<file path="src/rtl/axis_fifo_rd_ctrl.sv">
// Reads one packet of pkt_len words from a latency-1 FIFO and replays it on an
// AXI-Stream master through a 2-entry skid buffer, with TLAST on the final word.
module axis_fifo_rd_ctrl #(
    parameter int C_M_AXIS_TDATA_WIDTH = 32,
    parameter int LEN_WIDTH            = 16
) (
    input  logic                              rd_clk,
    input  logic                              rst,
    input  logic                              start,
    input  logic [LEN_WIDTH-1:0]              pkt_len,
    output logic                              busy,
    output logic                              done,
    output logic                              fifo_rd_en,
    input  logic [C_M_AXIS_TDATA_WIDTH-1:0]   fifo_dout,
    input  logic                              fifo_empty,
    output logic                              M_AXIS_TVALID,
    output logic [C_M_AXIS_TDATA_WIDTH-1:0]   M_AXIS_TDATA,
    output logic [C_M_AXIS_TDATA_WIDTH/8-1:0] M_AXIS_TKEEP,
    output logic                              M_AXIS_TLAST,
    input  logic                              M_AXIS_TREADY
);

    typedef enum logic [1:0] {
        S_IDLE  = 2'd0,
        S_RUN   = 2'd1,
        S_DRAIN = 2'd2
    } state_t;

    state_t                          r_state;
    state_t                          w_state_next;
    logic [LEN_WIDTH-1:0]            r_len;
    logic [LEN_WIDTH-1:0]            r_rd_cnt;
    logic [LEN_WIDTH-1:0]            r_tx_cnt;
    logic [1:0]                      r_occ;
    logic                            r_inflight;
    logic                            r_done;
    logic [C_M_AXIS_TDATA_WIDTH-1:0] r_buf [2];

    logic                            w_accept;
    logic                            w_hs;
    logic                            w_last_word;
    logic [1:0]                      w_occ_pop;
    logic [2:0]                      w_commit;
    logic [LEN_WIDTH-1:0]            w_len_m1;

    assign w_accept    = (r_state == S_IDLE) && start && (pkt_len != '0);
    assign w_hs        = M_AXIS_TVALID && M_AXIS_TREADY;
    assign w_occ_pop   = r_occ - {1'b0, w_hs};
    // Entries already owned by the buffer once this cycle's pop is taken out.
    assign w_commit    = {1'b0, w_occ_pop} + {2'b00, r_inflight};
    assign w_len_m1    = r_len - LEN_WIDTH'(1);
    assign w_last_word = w_hs && M_AXIS_TLAST;

    assign busy          = (r_state != S_IDLE);
    assign done          = r_done;
    assign M_AXIS_TVALID = (r_occ != 2'd0);
    assign M_AXIS_TDATA  = r_buf[0];
    assign M_AXIS_TKEEP  = '1;
    assign M_AXIS_TLAST  = M_AXIS_TVALID && (r_tx_cnt == w_len_m1);

    assign fifo_rd_en = (r_state == S_RUN) && !fifo_empty &&
                        (r_rd_cnt < r_len) && (w_commit < 3'd2);

    always_comb begin
        w_state_next = r_state;
        case (r_state)
            S_IDLE:  if (w_accept) w_state_next = S_RUN;
            S_RUN:   if (fifo_rd_en && (r_rd_cnt == w_len_m1)) w_state_next = S_DRAIN;
            S_DRAIN: if (w_last_word) w_state_next = S_IDLE;
            default: w_state_next = S_IDLE;
        endcase
    end

    always_ff @(posedge rd_clk) begin
        if (rst) begin
            r_state    <= S_IDLE;
            r_len      <= '0;
            r_rd_cnt   <= '0;
            r_tx_cnt   <= '0;
            r_occ      <= 2'd0;
            r_inflight <= 1'b0;
            r_done     <= 1'b0;
        end else begin
            r_state    <= w_state_next;
            r_inflight <= fifo_rd_en;
            r_occ      <= w_occ_pop + {1'b0, r_inflight};
            r_done     <= w_last_word;
            if (w_accept) begin
                r_len    <= pkt_len;
                r_rd_cnt <= '0;
                r_tx_cnt <= '0;
            end else begin
                if (fifo_rd_en) r_rd_cnt <= r_rd_cnt + LEN_WIDTH'(1);
                if (w_hs)       r_tx_cnt <= r_tx_cnt + LEN_WIDTH'(1);
            end
        end
    end

    // Head shifts on a pop; the returning word lands behind whatever survives it.
    always_ff @(posedge rd_clk) begin
        if (rst) begin
            r_buf[0] <= '0;
            r_buf[1] <= '0;
        end else begin
            if (w_hs)       r_buf[0]            <= r_buf[1];
            if (r_inflight) r_buf[w_occ_pop[0]] <= fifo_dout;
        end
    end

endmodule

</file>
<file path="config.mk">
export PLATFORM = asap7
export DESIGN_NAME = axis_fifo_rd_ctrl
export DESIGN_NICKNAME = d
export VERILOG_FILES = /design/src/rtl/axis_fifo_rd_ctrl.sv
export SDC_FILE = /design/constraint.sdc
export NUM_CORES = 1
export LEC_CHECK = 0
export BUFFER_PORTS_ARGS = -buffer_cell BUFx2_ASAP7_75t_R
export CORE_MARGIN = 1.5
export CORE_UTILIZATION = 33
export CORNER = WC
export DETAILED_ROUTE_END_ITERATION = 12
export SYNTH_ARGS = -nofsm -noshare
export SYNTH_HDL_FRONTEND = slang
export SYNTH_SLANG_ARGS = --single-unit
</file>
<file path="constraint.sdc">
# times in ps, capacitances in fF
create_clock -name rd_clk -period 1210 [get_ports rd_clk]
set_input_delay 121 -clock rd_clk [delete_from_list [all_inputs] [get_ports rd_clk]]
set_output_delay 121 -clock rd_clk [all_outputs]
set_load 2 [all_outputs]
</file>
# == After elaboration in Yosys (flattened, before gate mapping) ==
# Memory sizes are Yosys's and may differ from the RTL's.
# Index checks and enable logic that the tools add are counted.
# totals
regBits,54
ramBits,64
inputBits,53
word_cells,57
n_memories,1
# memory_table
name,depth,word_bits,read_ports,rd_clocked_by_memory_dff,write_ports,line,source
r_buf,2,32,2,0,2,37,logic [C_M_AXIS_TDATA_WIDTH-1:0] r_buf [2];
# classes
n_addsub,6
order_cmp,2
n_eq_ne,7
mux,16
bitwise,1
reduce_logical,17
# op_table
operator,count
32-bit two-way mux,2
"16-bit by 1-bit adder with 16-bit output, second input constant",2
16-bit == test,2
32-bit OR reduction,1
16-bit < comparator,1
16-bit nonzero test,1
"16-bit by 1-bit subtractor with 16-bit output, second input constant",1
1-bit two-way mux,10
1-bit logical AND,9
2-bit two-way mux,3
2-bit one-hot mux with 3 select lines,1
"2-bit != test, second input constant",2
2-bit nonzero test,2
2-bit by 1-bit adder with 3-bit output,1
"3-bit by 2-bit < comparator with 1-bit output, second input constant",1
3-bit AND reduction,1
2-bit by 1-bit adder with 2-bit output,1
"2-bit by 1-bit == test with 1-bit output, second input constant",1
"2-bit == test, second input constant",1
2-bit zero test,1
"2-bit by 1-bit != test with 1-bit output, second input constant",1
2-bit OR reduction,1
2-bit by 1-bit subtractor with 2-bit output,1
1-bit zero test,1
1-bit bitwise OR,1

# == Longest topological paths before layout ==
# Gate-level depths: netlist of run 1.
# logic_depth
word_depth,9
ltp_mapped,11

# == Least setup slack after synthesis of run 1 ==
# Ideal clock, no wire load.
# synth_timing
path_kind,input -> register
start,input M_AXIS_TREADY
end,register r_tx_cnt[15]
setup_ps,27.5
arrival_time_ps,609.8
t_required_ps,1182.5
path_slack_ps,572.7
cell_stages,9
n_path_buf,1
cell_sequence,BUFx4 INVx1 OR4x2 OR5x2 OR3x1 OR3x1 OR3x1 XOR2x2 AND2x4
# synth_via
elab_chain_cells,1
# synth_rtl
item,line,source
from (decl),20,input logic M_AXIS_TREADY
1-bit logical AND,47,assign w_hs = M_AXIS_TVALID && M_AXIS_TREADY;
to (signal assigned),94,if (w_hs) r_tx_cnt <= r_tx_cnt + LEN_WIDTH'(1);
to (decl),33,logic [LEN_WIDTH-1:0] r_tx_cnt;
# No other way between the ends.
# A chain may end at the register's enable or synchronous reset.

# == Worst setup path after layout of run 1 ==
# layout_timing
start,register r_len[1]
end,output M_AXIS_TLAST
# layout_via
elab_chain_cells,3
# layout_rtl
item,line,source
from (decl),31,logic [LEN_WIDTH-1:0] r_len;
from (signal assigned),89,r_len <= pkt_len;
16-bit by 1-bit subtractor with 16-bit output,51,assign w_len_m1 = r_len - LEN_WIDTH'(1);
16-bit == test,59,assign M_AXIS_TLAST = M_AXIS_TVALID && (r_tx_cnt == w_len_m1);
1-bit logical AND,59,
to (decl),19,"output logic M_AXIS_TLAST,"
# No other way between the ends.

==> impl_metrics.py, run 1 <==
metrics = {
    "timing": {
        "final_max_slew_viol_count": 0,
        "fmax_mhz": 1260,
        "clock_skew_ps": 8.46,
        "post-route-period-util": 0.657,
        "rsz0062_at_grt": "false",
        "finalSetupTns_ps": 0,
        "finalSetupViolations": 0,
        "hold_violations": 0,
        "worst_pin_slew_ps": 266,
        "fin_crit_ps": 795,
        "whs_ps": 23.3,
        "maxSlewHeadroom": 0.170,
    },
    "drt": {
        "wl_per_cell_um": 2.17,
        "route.m3.wl_um": 939,
        "vias_per_cell": 7.03,
        "m2Wirelength_um": 915,
        "wl_m4_um": 128,
        "route.detailed.drc": 0,
        "first_pass_iters": 3,
        "dr_total_vias": 6641,
        "detail_route.wirelength_mm": 2.05,
        "first_iter_violations": 140,
        "ant_nets": 0,
    },
    "placed_design": {
        "place_area_um2": 102,
        "place_congestion": 0.571,
        "io_buffers": 89,
        "dp.cells": 912,
        "dp_hpwl_mm": 1.51,
    },
    "power": {
        "peakVddDrop_mv": 0.873,
        "power_uw": 268,
        "power_density_nw_per_um2": 2440,
        "p_leak_uw": 1.26,
    },
    "cells_and_area": {
        "seq_area_um2": 34.4,
        "fillers": 1376,
        "antenna_cells": 0,
        "stdcell_area_um2": 110,
        "final_nets": 860,
        "multiInputGateArea_um2": 52.1,
        "instances_no_fill": 944,
        "area_growth_syn_to_layout_pct": 13.7,
        "drive_gt1_frac": 0.324,
    },
    "global_routing": {
        "grt_pass1_vias": 5993,
        "grt_usage": 0.0611,
        "grt_max_degree": 35,
        "grt_pass1_wl_mm": 3.19,
        "grt_overflow_total": 0,
    },
    "critical_path": {
        "path_cells": "AND4x1 -> AND3x1 -> AND5x1 -> OA221x2 -> AND5x1 -> AND2x2 -> BUFx2",
        "worstSetupStartpointType": "flop",
        "crit_buf_inv": 1,
        "slowest_stage": "AND4x1",
        "critPathCaptureType": "output port",
        "r2r_slack_ps": 541,
        "cp_slowest_stage_delay_ps": 120,
        "crit_family": "simple AND/OR/NAND/NOR gates",
        "crit_arrival_ps": 674,
        "crit_fanout": 10,
        "crit_top_cell": "AND5x1",
        "worstPathRequired_ps": 1089,
        "critical_path_class": "flop to output port",
    },
    "clocking": {
        "cts_buffer_depth": 2,
        "clock-sinks": 118,
        "cts_setup_buffers": 0,
        "cts_root_buffer": "BUFx4",
        "cts_resized": 0,
        "postCtsHoldBufs": 0,
        "cts_tree": "done",
        "cts-htree-levels": 4,
        "cts_buffers": 17,
        "insertion_delay_ps": 125,
        "clk_pin_slew_ps": 24,
    },
    "logic_synthesis": {
        "post-synth-top-count-cell": "DFFHQNx1",
        "syn_area_um2": 96.7,
        "synth_top_cell_by_area": "DFFHQNx1",
        "ys_seq_area_frac": 0.356,
        "syn_avg_cell_area_um2": 0.127,
        "yosysWarnings": 1,
        "synth.area.top_cells": "DFFHQNx1 36%, NAND2x1 6.2%, AO21x1 5.9%",
        "netlist.area_leader.share": 0.356,
        "synth_cells": 762,
        "async_reset_ff_frac": 0,
        "synthFlopType": "DFFHQNx1",
        "ys_ff_latch": 118,
        "synth_common_cells": "118 x DFFHQNx1, 107 x INVx1, 68 x NAND2x1, 67 x BUFx2, 65 x AO21x1",
        "synth.distinct_cells": 41,
    },
    "min_path": {
        "worstHoldPathType": "input port to flop",
    },
    "floorplan": {
        "coreArea_um2": 286,
        "die-height_um": 20.1,
        "fp-row-count": 62,
        "start_util": 0.339,
        "die_width_um": 20.1,
        "dieArea_um2": 405,
        "io_pins": 94,
    },
    "flow_run": {
        "max-cap-violations": 0,
    },
    "run_status": {
        "status": "completed",
    },
}
-- flip-flops by register name, indices dropped and copies added, names as in the netlist --
register,cells
done,1
r_tx_cnt,16
r_inflight,1
r_state,2
r_occ,2
r_rd_cnt,16
r_len,16
r_buf,64
-- where the power goes --
| group | total, uW | switching (uW) | leakage (uW) | internal [uW] |
|---|---|---|---|---|
| registers | 103 | 6.02 | 0.316 | 96.3 |
| logic | 48.9 | 23.5 | 0.824 | 24.6 |
| clock network | 116 | 50.5 | 0.119 | 65.8 |
| total | 268 | 80.0 | 1.26 | 187 |
-- per-layer routing --
layer | part of all wire | vias to the layer above | global-route usage
M7 | 0 | - | 0
M6 | 0 | 0 | 0
M5 | 0.033 | 0 | 0.0180
M4 | 0.062 | 67 | 0.0169
M3 | 0.46 | 272 | 0.115
M2 | 0.45 | 3649 | 0.148
M1 | - | 2653 | -
-- final timing paths --
kind	start	endpoint	depth (start not counted)
max	r_len[1]	M_AXIS_TLAST	7
min	rst	r_inflight	2
max reg2reg	r_occ[0]	r_buf[0][22]	8
min reg2reg	r_buf[0][9]	r_buf[0][9]	1
-- metrics by stage --
stage	utilization	setup slack (ps)
after floorplan	-	573
after global placement	0.357	485
after detailed placement	0.357	483
after CTS	0.385	413
after global routing	0.385	390
final	0.385	415
-- cells in the final DEF, fill, tap and decap left out, drive strengths merged, types with 3 or more instances in the layout --
cell type  instances
OR4               11
AND4               9
MAJ                3
OR5                9
TIEHI              4
NAND3              6
AOI21              8
AOI22             32
OR3               21
OA21               8
OAI21             13
OR2               11
AND5               3
INV              109
NOR2               9
AO22              33
BUF              115
NOR3               5
OA211             30
XOR2              20
AND2              26
AO21              65
CKINVDC           11
DFFHQN           118
XNOR2             31
AND3              31
NAND2             68
-- area by class of cell --
type                    count  share of cell area
inverters                 107              0.0425
clock buffers              19              0.0386
flip-flops and latches    118               0.313
multi-input cells         463               0.473
well taps                 124              0.0329
tie cells                   4             0.00159
clock inverters            13              0.0347
repair buffers             96              0.0636
-- kinds of logic (layout without fill, tap and decap cells) --
kind of cell               Yosys count  count (layout)  share of synthesized area
xor gates and xnor gates            51              51                     0.0847
DFF                                118             118                      0.356
adders and majority gates            3               3                    0.00407
AOI/OAI and AO/OA                  200             200                      0.244
buffers and inverters              180             235                      0.105
other                                1               4                   0.000452
and+or+nand+nor                    209             209                      0.205
Note: power is estimated with default switching activity, not from simulation.
==> inputs of run 2 (changes only) <==
clock period = 666 ps   (was 1210 ps; I/O delays follow)
==> impl_metrics.py, run 2 (synthesis results as in run 1) <==
metrics = {
    "critical_path": {
        "critPathCaptureType": "output port",
        "worstSetupStartpointType": "flop",
        "reg2regPathDepth": 8,
        "cp_slowest_stage_delay_ps": 100,
        "crit_top_cell": "BUFx6f",
        "crit_buf_inv": 2,
        "crit_fanout": 5,
        "r2r_slack_ps": 38,
        "r2r_end": "r_tx_cnt[15]",
        "path_cells": "AND4x2 -> BUFx6f -> NAND3x2 -> OR5x1 -> OA211x2 -> AND5x2 -> AND2x4 -> BUFx6f",
        "crit_family": "simple AND/OR/NAND/NOR gates",
        "worstPathRequired_ps": 599,
        "crit_arrival_ps": 585,
        "r2r_start": "r_occ[0]",
        "slowest_stage": "DFFHQNx1",
        "critical_path_class": "flop to output port",
    },
    "drt": {
        "dr_total_vias": 7081,
        "wl_per_cell_um": 2.07,
        "detail_route.wirelength_mm": 2.18,
        "route.detailed.drc": 0,
        "first_pass_iters": 6,
        "vias_per_cell": 6.72,
        "first_iter_violations": 141,
        "ant_nets": 0,
    },
    "floorplan": {
        "io_pins": 94,
        "die_width_um": 20.1,
        "start_util": 0.339,
        "fp-row-count": 62,
        "dieArea_um2": 405,
        "coreArea_um2": 286,
        "die-height_um": 20.1,
    },
    "flow_run": {
        "max-cap-violations": 0,
    },
    "global_routing": {
        "grt_max_degree": 33,
        "grt_usage": 0.0636,
        "grt_overflow_total": 0,
        "grt_pass1_vias": 6475,
        "grt_pass1_wl_mm": 3.33,
    },
    "clocking": {
        "cts_buffers": 17,
        "insertion_delay_ps": 124,
        "clock-sinks": 118,
        "clk_pin_slew_ps": 24,
        "cts_tree": "done",
        "cts_buffer_depth": 2,
        "cts_root_buffer": "BUFx4",
        "cts-htree-levels": 4,
    },
    "run_status": {
        "status": "completed",
    },
    "power": {
        "peakVddDrop_mv": 1.57,
        "p_leak_uw": 1.40,
        "power_density_nw_per_um2": 4200,
        "power_uw": 498,
    },
    "timing": {
        "post-route-period-util": 0.978,
        "clock_skew_ps": 8.84,
        "rsz0062_at_grt": "false",
        "setup_slack_ps": 14.4,
        "fmax_mhz": 1530,
        "fin_crit_ps": 652,
        "worst_pin_slew_ps": 187,
        "finalSetupTns_ps": 0,
        "hold_violations": 0,
        "maxSlewHeadroom": 0.415,
        "final_max_slew_viol_count": 0,
        "finalSetupViolations": 0,
    },
    "cells_and_area": {
        "regMostFlops": "r_buf",
        "fillers": 1355,
        "antenna_cells": 0,
        "final_cell_mix": "190 x BUFx2, 116 x DFFHQNx1, 105 x INVx1",
        "final_nets": 969,
        "area_growth_syn_to_layout_pct": 22.8,
        "final_common_cell": "BUFx2",
        "drive_gt1_frac": 0.416,
        "largest_reg_flops": 64,
    },
    "min_path": {
        "min_to": "r_buf[1][27]",
        "worstHoldPathCells": 3,
        "worstHoldPathType": "input port to flop",
        "min_from": "fifo_dout[27]",
    },
    "placed_design": {
        "io_buffers": 89,
        "place_congestion": 0.545,
        "dp_hpwl_mm": 1.55,
        "place_ws_ps": 42.4,
    },
}
[run 2: changes by cell type in the layout (fill, tap and decap cells not counted), sizes merged]
cell and delta:
BUF +109, CKINVDC -1, INV +1
[run 2: routing by layer]
layer,global-route usage,wire length (um),up-vias
M1,-,-,2869
M2,0.151,916,3832
M3,0.123,1030,322
M4,0.0192,168,58
M5,0.0162,66,0
M6,0,0,0
M7,0,0,-
[run 2: layout make-up]
cell class	instances	area, um2	area share
Multi-Input combinational cell	463	52.7	0.444
Tap cell	124	3.62	0.0304
Clock inverter	13	3.54	0.0298
Tie cell	4	0.175	0.00147
Timing Repair Buffer	205	15.4	0.129
Sequential cell	118	34.4	0.290
Inverter	107	4.71	0.0396
Clock buffer	19	4.24	0.0357
[run 2: where the power goes]
| group | internal (uW) | total (uW) | switching [uW] |
|---|---|---|---|
| Combinational | 55.0 | 106 | 50.2 |
| Clock | 119 | 209 | 89.7 |
| Sequential | 175 | 183 | 7.91 |
| Total | 349 | 498 | 148 |
[run 2: worst max path at each step]
stage | end | from | depth (start not counted)
2_1_floorplan | r_tx_cnt[15] | r_tx_cnt[0] | 9
3_3_place_gp | r_tx_cnt[15] | r_occ[0] | 8
3_5_place_dp | r_tx_cnt[15] | r_occ[0] | 8
4_1_cts | fifo_rd_en | r_len[0] | 9
5_1_grt | M_AXIS_TLAST | r_len[0] | 8
6_report | M_AXIS_TLAST | r_len[0] | 8
[run 2: tightest hold or removal path, cell delays in order]
cell and delay (ps):
BUFx2 23, BUFx2 29, AO22x1 30
[run 2: what timing repair did]
item	in CTS	in global routing
setup buffers	13	7
setup endpoints to repair	2	2
hold endpoints to repair	81	16
pin swaps	4	6
cloned	0	0
gates resized for setup	11	14
hold buffers	59	16
[run 2: per-stage QoR]
stage / hold WS [ps] / cells / utilization / area (um2)
2_1_floorplan: 61.9 / 765 / - / 96.8
3_3_place_gp: 77.0 / 927 / 0.361 / 103
3_5_place_dp: 77.6 / 927 / 0.361 / 103
4_1_cts: 0.263 / 1030 / 0.408 / 117
5_1_grt: 0.0409 / 1053 / 0.416 / 119
6_report: 4.96 / 1053 / 0.416 / 119
==> inputs of run 3 (changes only) <==
CORE_UTILIZATION = 50   (was 33)
PLACE_DENSITY = 0.75   (was unset)
==> impl_metrics.py, run 3 (synthesis results as in run 1) <==
metrics = {
    "clocking": {
        "clk_pin_slew_ps": 23,
        "cts_buffers": 17,
        "cts-htree-levels": 4,
        "insertion_delay_ps": 127,
        "cts_tree": "done",
        "cts_root_buffer": "BUFx4",
        "clock-sinks": 118,
        "cts_buffer_depth": 2,
    },
    "timing": {
        "finalSetupViolations": 0,
        "post-route-period-util": 0.982,
        "maxSlewHeadroom": 0.369,
        "fmax_mhz": 1530,
        "worst_pin_slew_ps": 202,
        "hold_violations": 0,
        "final_max_slew_viol_count": 0,
        "clock_skew_ps": 11.9,
        "setup_slack_ps": 12.1,
        "fin_crit_ps": 654,
    },
    "global_routing": {
        "use_m4": 0.0257,
        "grt.busiest_layer": "M2",
        "grt_pass1_wl_mm": 3.14,
        "grt_overflow_total": 0,
        "grt_usage": 0.0857,
        "grt_use_m3": 0.171,
        "grt_max_degree": 33,
        "grt_pass1_vias": 6283,
        "grt_util_m2": 0.198,
    },
    "power": {
        "p_comb_frac": 0.210,
        "p_sw_frac": 0.277,
        "p_seq_frac": 0.368,
        "p_int_uw": 359,
        "peakVddDrop_mv": 1.61,
        "p_leak_uw": 1.38,
        "p_clk_frac": 0.422,
        "power_density_nw_per_um2": 4290,
        "p_sw_uw": 138,
    },
    "drt": {
        "dr_total_vias": 7134,
        "first_iter_violations": 167,
        "detail_route.wirelength_mm": 2.05,
        "wl_per_cell_um": 1.99,
        "vias_per_cell": 6.95,
        "route.detailed.drc": 0,
        "first_pass_iters": 4,
        "ant_nets": 0,
    },
    "cells_and_area": {
        "area_growth_syn_to_layout_pct": 20.1,
        "final_nets": 965,
        "final_common_cell": "BUFx2",
        "instances_no_fill": 1027,
        "drive_gt1_frac": 0.410,
        "final_cell_mix": "194 x BUFx2, 116 x DFFHQNx1, 107 x INVx1",
        "fillers": 948,
        "multiInputGateArea_um2": 52.4,
        "regMostFlops": "r_buf",
        "antenna_cells": 0,
        "seq_area_um2": 34.4,
        "largest_reg_flops": 64,
    },
    "critical_path": {
        "r2r_end": "r_tx_cnt[15]",
        "critical_path_class": "flop to output port",
        "reg2regPathDepth": 8,
        "critPathCaptureType": "output port",
        "worstSetupStartpointType": "flop",
        "crit_fanout": 7,
        "worstPathRequired_ps": 599,
        "r2r_slack_ps": 44,
        "r2r_start": "r_occ[1]",
        "crit_arrival_ps": 587,
    },
    "placed_design": {
        "dp.cells": 906,
        "place_ws_ps": 46.4,
        "dp_hpwl_mm": 1.45,
        "place_congestion": 0.592,
        "io_buffers": 89,
    },
    "floorplan": {
        "io_pins": 94,
        "coreArea_um2": 191,
        "fp-row-count": 51,
        "die_width_um": 16.9,
        "die-height_um": 16.9,
        "start_util": 0.506,
        "dieArea_um2": 286,
    },
    "min_path": {
        "min_from": "fifo_dout[29]",
        "worstHoldPathType": "input port to flop",
        "worstHoldPathCells": 3,
        "min_to": "r_buf[1][29]",
    },
    "run_status": {
        "status": "completed",
    },
    "flow_run": {
        "max-cap-violations": 0,
    },
}
## run 3: cell count changes in the layout (fill, tap and decap cells not counted), sizes merged
| cell | before | now |
|---|---|---|
| CKINVDC | 10 | 3 |
| INV | 110 | 114 |
| BUF | 224 | 223 |
## run 3: area by class of cell
type / instances / share of cell area
Inverter: 107 / 0.0403
Tie cell: 4 / 0.00151
Clock buffer: 22 / 0.0418
Multi-Input combinational cell: 463 / 0.451
Clock inverter: 10 / 0.0152
Sequential cell: 118 / 0.296
Tap cell: 102 / 0.0256
Timing Repair Buffer: 201 / 0.128
## run 3: how the worst max path moves through the flow
stage | cells past startpoint | slack [ps] | endpoint | startpoint
floorplan | 9 | 44 | r_tx_cnt[15] | r_tx_cnt[0]
global placement | 8 | 52 | r_tx_cnt[15] | r_occ[1]
detailed placement | 8 | 46 | r_tx_cnt[15] | r_occ[1]
CTS | 7 | -9 | M_AXIS_TLAST | r_len[2]
global route | 9 | -3 | fifo_rd_en | r_len[2]
finish | 8 | 12 | M_AXIS_TLAST | r_len[2]
## run 3: metal layers
layer / wire, um / up-vias
M7: 0 / -
M6: 0 / 0
M5: 59 / 0
M4: 182 / 67
M3: 999 / 412
M2: 804 / 3793
M1: - / 2862
## run 3: per-stage QoR
step	hold WS, ps	TNS, ps	area (um2)	power [uW]	util
global route	0.454	-6.12	116	511	0.608
CTS	0.228	-9.49	113	492	0.592
finish	4.74	0	116	499	0.608
floorplan	61.9	0	96.8	266	-
detailed placement	77.3	0	102	281	0.536
global placement	77.0	0	102	280	0.536
## run 3: worst max-delay path, stage by stage, from the launching register on
cell	delay (ps)
DFFHQNx1	105
AND4x2	82
BUFx6f	38
XOR2x2	43
AO21x1	36
OA221x2	57
AND5x2	39
AND2x2	33
BUFx6f	27
## run 3: power groups by stage
stage / Sequential, uW / Clock (uW) / Combinational (uW)
after CTS: 183 / 211 / 97.6
final: 183 / 210 / 105
after floorplan: 186 / 0 / 79.9
after global routing: 184 / 218 / 109
after detailed placement: 189 / 0 / 91.9
after global placement: 189 / 0 / 91.8
## run 3: repair_timing
action                     CTS  global route
hold buffers                50            19
gates resized for setup      4            11
hold endpoints to repair    81            19
setup endpoints to repair    2             2
pin swaps                    2             5
setup buffers                4            16
